### src/rtl/ppu_pkg.sv
// ----------------------------------------------------------------------------
// ppu_pkg
// Shared types for the PPU CPU-facing register window.
//   ppu_reg_e     : register index within the $2000-$2007 window
//   loopy_addr_t  : layout of the loopy t/v scroll address
//   dp_state_e    : $2007 data-port sequencer states
//   vaddr_step()  : v increment selected by PPUCTRL[2]
// ----------------------------------------------------------------------------
package ppu_pkg;

    typedef enum logic [2:0] {
        REG_PPUCTRL   = 3'd0,
        REG_PPUMASK   = 3'd1,
        REG_PPUSTATUS = 3'd2,
        REG_OAMADDR   = 3'd3,
        REG_OAMDATA   = 3'd4,
        REG_PPUSCROLL = 3'd5,
        REG_PPUADDR   = 3'd6,
        REG_PPUDATA   = 3'd7
    } ppu_reg_e;

    typedef struct packed {
        logic [2:0] fine_y;
        logic [1:0] nt;
        logic [4:0] coarse_y;
        logic [4:0] coarse_x;
    } loopy_addr_t;

    typedef enum logic [2:0] {
        DP_IDLE,
        DP_WR,
        DP_RD,
        DP_LATCH,
        DP_INC
    } dp_state_e;

    localparam logic [13:0] PAL_BASE_DEFAULT = 14'h3F00;
    localparam int unsigned VADDR_W_DEFAULT  = 14;

    function automatic logic [14:0] vaddr_step(input logic inc32);
        return inc32 ? 15'd32 : 15'd1;
    endfunction

endpackage

### src/rtl/ppu_data_port.sv
// ----------------------------------------------------------------------------
// ppu_data_port
// $2007 sequencer: owns the loopy v register, the buffered-read latch and
// the VRAM write strobe.
//   clk, reset_n      : clock, async active-low reset
//   i_start_wr/rd     : $2007 write/read strobe (ignored unless idle)
//   i_wdata           : $2007 write data
//   i_inc32           : PPUCTRL[2], selects +32 instead of +1
//   i_v_load/_val     : $2006 second-write load of v
//   i_vram_rdata      : VRAM read data (1-clk latency)
//   o_vram_addr/wdata/we : VRAM port
//   o_rd_valid/o_rd_data : read result, valid for one clk in LATCH
// ----------------------------------------------------------------------------
module ppu_data_port
    import ppu_pkg::*;
#(
    parameter logic [13:0] PAL_BASE = PAL_BASE_DEFAULT,
    parameter int unsigned VADDR_W  = VADDR_W_DEFAULT
) (
    input  logic               clk,
    input  logic               reset_n,
    input  logic               i_start_wr,
    input  logic               i_start_rd,
    input  logic [7:0]         i_wdata,
    input  logic               i_inc32,
    input  logic               i_v_load,
    input  logic [14:0]        i_v_load_val,
    input  logic [7:0]         i_vram_rdata,
    output logic [VADDR_W-1:0] o_vram_addr,
    output logic [7:0]         o_vram_wdata,
    output logic               o_vram_we,
    output logic               o_rd_valid,
    output logic [7:0]         o_rd_data
);

    dp_state_e   r_state;
    logic [14:0] r_v;
    logic [7:0]  r_buf;
    logic [14:0] w_v_base;
    logic        w_pal;

    // A $2006 load landing on the INC edge is incremented, so INC always
    // works from the most recent v.
    assign w_v_base    = i_v_load ? i_v_load_val : r_v;
    assign w_pal       = (r_v[13:0] >= PAL_BASE);
    assign o_vram_addr = r_v[VADDR_W-1:0];
    assign o_rd_valid  = (r_state == DP_LATCH);
    // Palette reads bypass the buffer; everything else returns the old buffer.
    assign o_rd_data   = w_pal ? i_vram_rdata : r_buf;

    always_ff @(posedge clk or negedge reset_n) begin
        if (!reset_n) begin
            r_state      <= DP_IDLE;
            r_v          <= '0;
            r_buf        <= '0;
            o_vram_we    <= 1'b0;
            o_vram_wdata <= '0;
        end else begin
            o_vram_we <= 1'b0;
            case (r_state)
                DP_IDLE: begin
                    if (i_start_wr) begin
                        r_state      <= DP_WR;
                        o_vram_we    <= 1'b1;
                        o_vram_wdata <= i_wdata;
                    end else if (i_start_rd) begin
                        r_state <= DP_RD;
                    end
                end
                DP_WR:    r_state <= DP_INC;
                DP_RD:    r_state <= DP_LATCH;
                DP_LATCH: begin
                    r_buf   <= i_vram_rdata;
                    r_state <= DP_INC;
                end
                DP_INC:   r_state <= DP_IDLE;
                default:  r_state <= DP_IDLE;
            endcase

            if (r_state == DP_INC) begin
                r_v <= w_v_base + vaddr_step(i_inc32);
            end else if (i_v_load) begin
                r_v <= i_v_load_val;
            end
        end
    end

endmodule

### src/rtl/ppu_reg_file.sv
// ----------------------------------------------------------------------------
// ppu_reg_file
// PPU-side responder for the CPU $2000-$2007 register window.
//   clk, reset_n                 : clock, async active-low reset
//   cs, reg_addr, WE, data_in    : one-clk CPU access strobe, index, dir, data
//   data_out                     : CPU read data (held until next read)
//   vblank_set, frame_clr,
//   spr0_hit_set, spr_ovf_set    : timing pulses driving PPUSTATUS
//   vram_addr/data_in/data_out/WE: VRAM port (v, 1-clk read latency)
//   oam_addr/data_in/data_out/WE : OAM port (1-clk read latency)
//   ppu_ctrl, ppu_mask           : control registers to the renderer
//   loopy_t, fine_x              : scroll temp address and fine X
//   nmi_n                        : level NMI, ~(ctrl[7] & vblank)
// ----------------------------------------------------------------------------
module ppu_reg_file
    import ppu_pkg::*;
#(
    parameter logic [13:0] PAL_BASE = 14'h3F00,
    parameter int unsigned VADDR_W  = 14
) (
    input  logic               clk,
    input  logic               reset_n,
    input  logic               cs,
    input  logic [2:0]         reg_addr,
    input  logic               WE,
    input  logic [7:0]         data_in,
    output logic [7:0]         data_out,
    input  logic               vblank_set,
    input  logic               frame_clr,
    input  logic               spr0_hit_set,
    input  logic               spr_ovf_set,
    output logic [VADDR_W-1:0] vram_addr,
    input  logic [7:0]         vram_data_in,
    output logic [7:0]         vram_data_out,
    output logic               vram_WE,
    output logic [7:0]         oam_addr,
    input  logic [7:0]         oam_data_in,
    output logic [7:0]         oam_data_out,
    output logic               oam_WE,
    output logic [7:0]         ppu_ctrl,
    output logic [7:0]         ppu_mask,
    output logic [14:0]        loopy_t,
    output logic [2:0]         fine_x,
    output logic               nmi_n
);

    ppu_reg_e    w_reg;
    logic        w_wr;
    logic        w_rd;
    logic        w_v_load;
    logic [14:0] w_v_load_val;
    logic        w_dp_rd_valid;
    logic [7:0]  w_dp_rd_data;

    logic [7:0]  r_ctrl;
    logic [7:0]  r_mask;
    logic        r_vblank;
    logic        r_spr0;
    logic        r_ovf;
    logic        r_w;
    logic [2:0]  r_x;
    loopy_addr_t r_t;
    logic [7:0]  r_io_latch;
    logic [7:0]  r_oam_addr;
    logic        r_oam_we;
    logic [7:0]  r_oam_wdata;
    logic        r_oam_rd_pend;
    logic [7:0]  r_data_out;

    assign w_reg        = ppu_reg_e'(reg_addr);
    assign w_wr         = cs & WE;
    assign w_rd         = cs & ~WE;
    assign w_v_load     = w_wr & (w_reg == REG_PPUADDR) & r_w;
    assign w_v_load_val = {r_t[14:8], data_in};

    ppu_data_port #(
        .PAL_BASE (PAL_BASE),
        .VADDR_W  (VADDR_W)
    ) u_data_port (
        .clk          (clk),
        .reset_n      (reset_n),
        .i_start_wr   (w_wr & (w_reg == REG_PPUDATA)),
        .i_start_rd   (w_rd & (w_reg == REG_PPUDATA)),
        .i_wdata      (data_in),
        .i_inc32      (r_ctrl[2]),
        .i_v_load     (w_v_load),
        .i_v_load_val (w_v_load_val),
        .i_vram_rdata (vram_data_in),
        .o_vram_addr  (vram_addr),
        .o_vram_wdata (vram_data_out),
        .o_vram_we    (vram_WE),
        .o_rd_valid   (w_dp_rd_valid),
        .o_rd_data    (w_dp_rd_data)
    );

    assign data_out     = r_data_out;
    assign oam_addr     = r_oam_addr;
    assign oam_data_out = r_oam_wdata;
    assign oam_WE       = r_oam_we;
    assign ppu_ctrl     = r_ctrl;
    assign ppu_mask     = r_mask;
    assign loopy_t      = r_t;
    assign fine_x       = r_x;
    assign nmi_n        = ~(r_ctrl[7] & r_vblank);

    // STATUS flags: frame_clr beats any set pulse; a $2002 read on the same
    // edge as vblank_set keeps the flag clear (read suppression).
    always_ff @(posedge clk or negedge reset_n) begin
        if (!reset_n) begin
            r_vblank <= 1'b0;
            r_spr0   <= 1'b0;
            r_ovf    <= 1'b0;
        end else begin
            if (frame_clr) begin
                r_vblank <= 1'b0;
            end else if (w_rd && (w_reg == REG_PPUSTATUS)) begin
                r_vblank <= 1'b0;
            end else if (vblank_set) begin
                r_vblank <= 1'b1;
            end

            if (frame_clr) begin
                r_spr0 <= 1'b0;
            end else if (spr0_hit_set) begin
                r_spr0 <= 1'b1;
            end

            if (frame_clr) begin
                r_ovf <= 1'b0;
            end else if (spr_ovf_set) begin
                r_ovf <= 1'b1;
            end
        end
    end

    // Register writes, scroll latches and OAM port.
    always_ff @(posedge clk or negedge reset_n) begin
        if (!reset_n) begin
            r_ctrl      <= '0;
            r_mask      <= '0;
            r_w         <= 1'b0;
            r_x         <= '0;
            r_t         <= '0;
            r_io_latch  <= '0;
            r_oam_addr  <= '0;
            r_oam_we    <= 1'b0;
            r_oam_wdata <= '0;
        end else begin
            r_oam_we <= 1'b0;
            // Post-increment once the OAM write strobe has been seen.
            if (r_oam_we) begin
                r_oam_addr <= r_oam_addr + 8'd1;
            end

            if (w_rd && (w_reg == REG_PPUSTATUS)) begin
                r_w <= 1'b0;
            end

            if (w_wr) begin
                r_io_latch <= data_in;
                case (w_reg)
                    REG_PPUCTRL: begin
                        r_ctrl <= data_in;
                        r_t.nt <= data_in[1:0];
                    end
                    REG_PPUMASK: r_mask <= data_in;
                    REG_OAMADDR: r_oam_addr <= data_in;
                    REG_OAMDATA: begin
                        r_oam_we    <= 1'b1;
                        r_oam_wdata <= data_in;
                    end
                    REG_PPUSCROLL: begin
                        if (!r_w) begin
                            r_t.coarse_x <= data_in[7:3];
                            r_x          <= data_in[2:0];
                            r_w          <= 1'b1;
                        end else begin
                            r_t.fine_y   <= data_in[2:0];
                            r_t.coarse_y <= data_in[7:3];
                            r_w          <= 1'b0;
                        end
                    end
                    REG_PPUADDR: begin
                        if (!r_w) begin
                            r_t[14:8] <= {1'b0, data_in[5:0]};
                            r_w       <= 1'b1;
                        end else begin
                            r_t[7:0] <= data_in;
                            r_w      <= 1'b0;
                        end
                    end
                    default: ;
                endcase
            end
        end
    end

    // CPU read data. $2004 waits one clk for OAM, $2007 comes from the
    // data port in LATCH; everything else is returned on the strobe edge.
    always_ff @(posedge clk or negedge reset_n) begin
        if (!reset_n) begin
            r_data_out    <= '0;
            r_oam_rd_pend <= 1'b0;
        end else begin
            r_oam_rd_pend <= w_rd & (w_reg == REG_OAMDATA);
            if (w_dp_rd_valid) begin
                r_data_out <= w_dp_rd_data;
            end else if (r_oam_rd_pend) begin
                r_data_out <= oam_data_in;
            end else if (w_rd) begin
                case (w_reg)
                    REG_PPUSTATUS: r_data_out <= {r_vblank, r_spr0, r_ovf, r_io_latch[4:0]};
                    REG_OAMDATA:   ;
                    REG_PPUDATA:   ;
                    default:       r_data_out <= r_io_latch;
                endcase
            end
        end
    end

endmodule

### config.mk
export PLATFORM = ihp-sg13g2
export DESIGN_NAME = ppu_reg_file
export DESIGN_NICKNAME = d
export VERILOG_FILES = /design/src/rtl/ppu_pkg.sv /design/src/rtl/ppu_data_port.sv /design/src/rtl/ppu_reg_file.sv
export SDC_FILE = /design/constraint.sdc
export NUM_CORES = 1
export LEC_CHECK = 0
export BUFFER_PORTS_ARGS = -buffer_cell sg13g2_buf_2
export CORE_MARGIN = 25
export CORE_UTILIZATION = 45
export DETAILED_ROUTE_END_ITERATION = 8
export HOLD_SLACK_MARGIN = 0.12
export PLACE_DENSITY = 0.71
export SYNTH_ARGS = -nofsm -noshare
export SYNTH_HDL_FRONTEND = slang
export SYNTH_SLANG_ARGS = --single-unit
export TNS_END_PERCENT = 10
### constraint.sdc
create_clock -name clk -period 1.2 [get_ports clk]
set_input_delay 0.18 -clock clk [delete_from_list [all_inputs] [get_ports clk]]
set_output_delay 0.18 -clock clk [all_outputs]
set_load 0.005 [all_outputs]
==> results.cfg, run 1 <==
[status]
status = finished, violations left
failed_checks = max-fanout violations, negative setup slack

[place]
place_hpwl_um = 17600
routabilityCongestion = 0.540
io_buffer_count = 117
dp.cells = 703
dp_slack_ns = -0.185

[critical_path]
cp_data_arrival_time_ns = 1.47
worstRegToRegCells = 8
crit_path_max_fanout = 8
path_class = register to register
worstPathRequired_ns = 1.39
setup.worst_path.end_class = register
critPathLaunchType = register

[cells_and_area]
drive_gt1_share_pct = 25.7
final_cell_mix = buf_2, dfrbpq_1, buf_1
fin_cells = 742
nets = 773
antenna_cells = 0
final_common_cell = buf_2
syn2layout_area_growth_pct = 29.0

[die]
fp.dieW_um = 197
boundaryPins = 118
nWellTaps = 0
coreArea_um2 = 21000
die_y_um = 197
die_area_um2 = 38900
rows = 38
initial_core_util_pct = 46.3

[clocking]
cts_tree = built
cts_buffers = 17
cts.sinks = 106
cts.htree.levels = 4
root_buffer = buf_8
clk_pin_slew_ns = 0.03
clock_latency_ns = 0.31
clk_path_buf_depth = 2

[route]
routed_wl_um = 22200
wl_per_cell_um = 29.9
drtIter0Drc = 264
vias_per_cell = 5.93
via_count = 4401
ant_nets = 0
firstDrtPassIters = 4
drc = 0

[synthesis]
syn_avg_cell_area_um2 = 19.5
synthDistinctLibCells = 34
yosysWarnings = 1
syn-num-nets = 534
syn_area_um2 = 9740
yosysTopAreaCell = dfrbpq_1
synth-seq-cells = 106
synth_area_leaders = dfrbpq_1, mux2_1, o21ai_1
synth_top_area_share_pct = 53.3
ys_seq_area_share_pct = 53.3
netlist_instances = 499

[timing]
max_freq_mhz = 781
finalClockSkew_ns = 0.0108
fin_tns_setup_ns = -0.397
drv_fanout = 1
final_hold_viol_count = 0
grt_setup_unrepaired = yes
slew_headroom_pct = 90.0
fin_hold_ws_ns = 0.162
setup_violations = 7
timing.final.crit_share_pct = 107
fin_ws_ns = -0.0810
fin_crit_ns = 1.28
slew_violations = 0
worst_slew_pin_slew_ns = 0.252

[worst_hold_path]
min_path_cells = 3
hold_class = input port to register

[global_route]
grt_use_total_pct = 7.77
grt_overflow = 0
antenna_found_initial = 0
grt_max_degree = 17
grt_pass1_wl_um = 33800
grt_pass1_vias = 4787

[power]
power.total_mw = 12.0
power_frac_seq_pct = 55.0
vdd_ir_drop_max_mv = 12.6
p_int_mw = 9.51
power_density_nw_per_um2 = 957
leakage_nw = 622
switching_power_mw = 2.52
swShare_pct = 21.0
clockPowerShare_pct = 25.2
power_frac_comb_pct = 19.8

[job]
drv_cap = 0
registers in the layout (all words and copies together) (netlist names), 3 cells and up:
name / cells
u_data_port.r_v: 14
r_io_latch: 8
u_data_port.r_state: 3
ppu_ctrl: 8
data_out: 8
fine_x: 3
ppu_mask: 8
oam_data_out: 8
u_data_port.r_buf: 8
oam_addr: 8
loopy_t: 15
u_data_port.o_vram_wdata: 8
synthesized netlist by cell type, drive strengths merged:
| master | n |
|---|---|
| a21o | 1 |
| a21oi | 26 |
| a221oi | 1 |
| a22oi | 3 |
| and2 | 5 |
| and3 | 3 |
| and4 | 2 |
| buf | 41 |
| dfrbpq | 106 |
| inv | 19 |
| mux2 | 87 |
| nand2 | 43 |
| nand2b | 6 |
| nand3 | 12 |
| nand3b | 2 |
| nand4 | 5 |
| nor2 | 28 |
| nor2b | 10 |
| nor3 | 19 |
| nor4 | 8 |
| o21ai | 37 |
| or2 | 2 |
| or4 | 2 |
| xnor2 | 16 |
| xor2 | 15 |
power by group through the flow:
stage          Combinational, mW  Sequential (mW)  Clock (mW)
2_1_floorplan               1.14             6.58           0
3_3_place_gp                2.28             6.62           0
3_5_place_dp                2.33             6.65           0
4_1_cts                     2.40             6.63        3.08
5_1_grt                     2.63             6.71        3.22
6_report                    2.38             6.62        3.03
final timing paths:
check / startpoint / end / slack (ns)
max: r_w / u_data_port.r_v[9] / -0.08
min: reg_addr[0] / r_oam_rd_pend / 0.16
max reg2reg: r_w / u_data_port.r_v[9] / -0.08
min reg2reg: data_out[3] / data_out[3] / 0.29
max in group asynchronous: reset_n / r_spr0 / 0.61
min in group asynchronous: reset_n / loopy_t[9] / 0.24
repair_timing:
action	CTS	global route
hold buffers	12	0
setup buffers	3	1
hold endpoints to repair	11	0
gates resized for setup	12	8
setup endpoints to repair	8	14
pin swaps	5	10
per-layer routing:
layer	wire, um	track usage (%)	share of wire (%)
Metal2	11600	18.6	52
Metal3	10200	13.0	46
Metal4	462	0.159	2.1
Metal5	0	0	0
area by class of cell:
cell class / count / area (um2)
sequential: 106 / 5190
multi-input combinational: 333 / 4100
inverter: 19 / 105
clock buffer: 17 / 749
timing repair buffer: 261 / 2380
fill: 1075 / 8460
clock inverter: 6 / 32.7
cell families after synthesis:
kind of cell	synth area share, %
xor+xnor	4.62
flops	53.3
compound gates	6.54
mux	16.2
buf+inv	5.74
simple gates	13.6
worst max-delay path, stage by stage (launching register included):
cell	delay, ns
dfrbpq_2	0.20
buf_1	0.07
nand4_1	0.10
o21ai_1	0.12
o21ai_1	0.12
buf_4	0.13
nor4_2	0.17
xor2_1	0.16
mux2_1	0.11
metrics by stage:
step           util, %  instance area, um2
2_1_floorplan        -                9750
3_3_place_gp      54.4               11400
3_5_place_dp      54.4               11400
4_1_cts           59.6               12500
5_1_grt           59.8               12600
6_report          59.8               12600
No activity file was read; power rests on OpenSTA's default activity.
==> run 2: changes to the inputs <==
==> constraint.sdc (replaced) <==
create_clock -name clk -period 1.2 [get_ports clk]
set_input_delay 0.18 -clock clk [delete_from_list [all_inputs] [get_ports clk]]
set_output_delay 0.18 -clock clk [all_outputs]
set_load 0.1 [all_outputs]
==> results.cfg, run 2 (same netlist as run 1, synthesis figures left out) <==
[power]
power_density_nw_per_um2 = 1190
power_frac_comb_pct = 35.1
leakage_nw = 617
clockPowerShare_pct = 20.8
swShare_pct = 36.2
vdd_ir_drop_max_mv = 26.1
power_frac_seq_pct = 44.1
switching_power_mw = 5.48
p_int_mw = 9.66

[clocking]
clk_path_buf_depth = 2
cts.htree.levels = 4
cts.sinks = 106
clk_pin_slew_ns = 0.03
root_buffer = buf_8
cts_tree = built
clock_latency_ns = 0.30
cts_buffers = 17

[route]
vias_per_cell = 6.02
drtIter0Drc = 375
wl_metal2_um = 11800
metal3_length_um = 10200
route.metal4.wl_um = 829
drc = 0
routed_wl_um = 22800
via_count = 4518
ant_nets = 0
highest_layer = Metal4
firstDrtPassIters = 4
wl_per_cell_um = 30.4

[cells_and_area]
final_cell_mix = buf_2, buf_1, mux2_1
largest_reg_flops = 15
antenna_cells = 0
final_util_pct = 60.4
syn2layout_area_growth_pct = 30.5
drive_gt1_share_pct = 28.8
nets = 773
final_common_cell = buf_2
fin_cells = 751

[global_route]
grt_overflow = 0
grt_use_total_pct = 7.82
antenna_found_initial = 0
grt_max_degree = 17
grt_pass1_vias = 4680
grt_pass1_wl_um = 34000

[timing]
slew_headroom_pct = 89.1
max_freq_mhz = 744
drv_fanout = 1
fin_hold_ws_ns = 0.182
timing.final.crit_share_pct = 112
fin_ws_ns = -0.145
fin_tns_setup_ns = -0.880
fin_crit_ns = 1.34
setup_violations = 8
finalClockSkew_ns = 0.00632
slew_violations = 0
worst_slew_pin_slew_ns = 0.274
grt_setup_unrepaired = yes
final_hold_viol_count = 0

[place]
dp_slack_ns = -0.227
place_hpwl_um = 18000
routabilityCongestion = 0.535
io_buffer_count = 117
dp.cells = 695

[status]
status = finished, violations left
failed_checks = max-fanout violations, negative setup slack

[die]
nWellTaps = 0
rows = 38
initial_core_util_pct = 46.3
die_y_um = 197
die_area_um2 = 38900
boundaryPins = 118
fp.dieW_um = 197
coreArea_um2 = 21000

[critical_path]
cp_data_arrival_time_ns = 1.53
path_class = register to register
crit_path_max_fanout = 8
cp_cell_sequence = and4_2, a21oi_2, o21ai_1, buf_4, buf_2, nor3_2, xnor2_1, mux2_1
slowest_stage = and4_2
setup.worst_path.end_class = register
critPathLaunchType = register
critPathMaxStageDelay_ns = 0.22
worstPathRequired_ns = 1.38

[job]
drv_cap = 0

[worst_hold_path]
hold_class = input port to register
-- run 2: what timing repair did --
action / in CTS / in global routing
cloned: 0 / 0
endpoints found under the hold margin: 13 / 0
pin swaps: 7 / 13
hold buffers: 14 / 0
setup buffers: 4 / 6
gates resized for setup: 15 / 11
setup endpoints to repair: 10 / 14
-- run 2: stage by stage --
step	instance area [um2]	power (mW)
global route	12700	15.7
detailed placement	11400	11.9
finish	12700	15.1
global placement	11400	11.8
CTS	12600	15.2
floorplan	9810	10.7
-- run 2: layout make-up --
cell class	instances	area, um2
Clock buffer	26	815
Clock inverter	6	32.7
Fill cell	1060	8320
Inverter	19	105
Multi-Input combinational cell	333	4120
Sequential cell	106	5230
Timing Repair Buffer	261	2400
-- run 2: power groups by stage --
| stage | logic, mW | registers (mW) | clock network [mW] |
|---|---|---|---|
| global route | 5.55 | 6.77 | 3.34 |
| global placement | 5.15 | 6.69 | 0 |
| floorplan | 1.18 | 9.48 | 0 |
| CTS | 5.31 | 6.69 | 3.20 |
| finish | 5.31 | 6.68 | 3.15 |
| detailed placement | 5.22 | 6.72 | 0 |
-- run 2: critical path, delay by kind of cell, from the launching register on --
family / cells / cell delay [ns]
xor gates and xnor gates: 1 / 0.09
buffers and inverters: 2 / 0.28
muxes: 1 / 0.12
DFF: 1 / 0.20
and+or+nand+nor: 2 / 0.26
AOI/OAI and AO/OA: 2 / 0.27
-- run 2: metal layers --
metal | track usage, % | up-vias
Metal5 | 0 | -
Metal4 | 0.239 | 0
Metal3 | 12.8 | 129
Metal2 | 18.9 | 2102
Metal1 | - | 2287
-- run 2: final timing paths --
path                       cells past startpoint             endpoint  slack, ns   startpoint
max in group asynchronous                      5  u_data_port.r_v[10]       0.24      reset_n
max                                            8   u_data_port.r_v[9]      -0.14          r_w
min in group asynchronous                      2                  r_w       0.19      reset_n
min                                            4          ppu_ctrl[2]       0.18   data_in[2]
min reg2reg                                    2          data_out[4]       0.28  data_out[4]
max reg2reg                                    8   u_data_port.r_v[9]      -0.14          r_w
==> run 3: changes to the inputs <==
--- a/config.mk
+++ b/config.mk
@@ -5,12 +5,11 @@
 export SDC_FILE = /design/constraint.sdc
 export NUM_CORES = 1
 export LEC_CHECK = 0
-export BUFFER_PORTS_ARGS = -buffer_cell sg13g2_buf_2
 export CORE_MARGIN = 25
 export CORE_UTILIZATION = 45
 export DETAILED_ROUTE_END_ITERATION = 8
+export DONT_BUFFER_PORTS = 1
 export HOLD_SLACK_MARGIN = 0.12
-export PLACE_DENSITY = 0.71
 export SYNTH_ARGS = -nofsm -noshare
 export SYNTH_HDL_FRONTEND = slang
 export SYNTH_SLANG_ARGS = --single-unit
==> results.cfg, run 3 (same netlist as run 1, synthesis figures left out) <==
[status]
status = finished, violations left
failed_checks = max-fanout violations, negative setup slack

[die]
initial_core_util_pct = 46.3
die_area_um2 = 38900
boundaryPins = 118
die_y_um = 197
fp.dieW_um = 197
rows = 38
nWellTaps = 0
coreArea_um2 = 21000

[timing]
drv_fanout = 4
fin_ws_ns = -0.0765
worst_slew_pin_slew_ns = 0.489
max_freq_mhz = 783
fin_crit_ns = 1.28
timing.final.crit_share_pct = 106
slew_violations = 0
fin_tns_setup_ns = -0.362
setup_violations = 8
slew_headroom_pct = 80.5
grt_setup_unrepaired = yes
final_hold_viol_count = 0
finalClockSkew_ns = 0.00519

[power]
power_density_nw_per_um2 = 1220
leakage_nw = 639
p_int_mw = 9.67
clockPowerShare_pct = 20.8
vdd_ir_drop_max_mv = 20.8
swShare_pct = 35.9
switching_power_mw = 5.42
power_frac_comb_pct = 35.0
power_frac_seq_pct = 44.1
power.total_mw = 15.1

[critical_path]
cp_data_arrival_time_ns = 1.45
setup.worst_path.end_class = register
worstPathRequired_ns = 1.38
critPathLaunchType = register
cp_cell_sequence = and4_2, a21oi_2, nor3_2, buf_8, buf_8, nor3_1, xor2_1, mux2_1
slowest_stage = and4_2
critPathMaxStageDelay_ns = 0.21
crit_path_max_fanout = 7
path_class = register to register
crit_top_cell = buf_8

[global_route]
grt_use_total_pct = 7.77
grt_pass1_wl_um = 33500
grt_pass1_vias = 4455
grt_overflow = 0
antenna_found_initial = 0
grt_max_degree = 107

[clocking]
cts.sinks = 106
clock_latency_ns = 0.30
clk_pin_slew_ns = 0.03
clk_path_buf_depth = 2
cts_buffers = 17
cts.htree.levels = 4
root_buffer = buf_8
cts_tree = built

[worst_hold_path]
hold_class = input port to async pin

[route]
via_count = 4226
wl_per_cell_um = 34.3
ant_nets = 0
drtIter0Drc = 315
drc = 0
firstDrtPassIters = 4
routed_wl_um = 23300
vias_per_cell = 6.24

[place]
dp_slack_ns = -0.150
place_hpwl_um = 15500
dp.cells = 589
routabilityCongestion = 0.543
dpl-instance-area_um2 = 10500
io_buffer_count = 0

[cells_and_area]
drive_gt1_share_pct = 21.9
largest_reg_flops = 15
final_common_cell = mux2_1
nets = 701
final_cell_mix = mux2_1, dfrbpq_1, buf_2
antenna_cells = 0
fin_area_um2 = 12400
syn2layout_area_growth_pct = 27.2
fin_cells = 677

[job]
drv_cap = 0
## run 3: worst max-delay path, delay by kind of cell, from the launching register on
family | cells | cell delay, ns
XOR/XNOR | 1 | 0.11
AND/OR/NAND/NOR | 3 | 0.43
multiplexers | 1 | 0.13
flip-flops | 1 | 0.20
AO/OA/AOI/OAI | 1 | 0.08
buffers and inverters | 2 | 0.21
## run 3: path summary, 6_finish.rpt
check | from | endpoint | slack (ns) | cells after the start
min | reset_n | u_data_port.o_vram_wdata[0] | 0.09 | 1
max in group asynchronous | reset_n | u_data_port.r_v[5] | 0.80 | 3
max | r_w | u_data_port.r_v[6] | -0.08 | 8
max reg2reg | r_w | u_data_port.r_v[6] | -0.08 | 8
min reg2reg | data_out[3] | data_out[3] | 0.29 | 2
min in group clk | oam_data_in[0] | data_out[0] | 0.14 | 4
## run 3: power groups by stage
| stage | clock [mW] | sequential [mW] | combinational (mW) |
|---|---|---|---|
| after floorplan | 0 | 9.48 | 1.18 |
| after global placement | 0 | 6.66 | 4.88 |
| after detailed placement | 0 | 6.69 | 4.93 |
| after CTS | 3.19 | 6.67 | 5.14 |
| after global routing | 3.34 | 6.76 | 5.52 |
| final | 3.14 | 6.66 | 5.29 |
## run 3: layer usage
metal,wire [um],track usage (%)
Metal5,0,0
Metal4,1110,0.773
Metal2,11600,18.6
Metal3,10600,12.5
## run 3: area by class of cell
type                       instances  area, um2
fill                            1063       8640
sequential                       106       5230
multi-input combinational        333       4080
timing repair buffer             189       2140
clock buffer                      24        800
inverter                          19        107
clock inverter                     6       32.7
## run 3: stage by stage
step           hold WS (ns)  utilization [%]
3_5_place_dp          0.239             49.8
5_1_grt               0.125             58.9
4_1_cts            -0.00889             57.4
3_3_place_gp          0.239             49.8
6_report             0.0941             58.9
2_1_floorplan         0.236                -
## run 3: what timing repair did
action,in CTS,in global routing
hold buffers,40,4
endpoints found under the setup margin,8,25
resized for setup,13,16
setup buffers,5,2
hold endpoints to repair,171,56
pin swaps,4,7
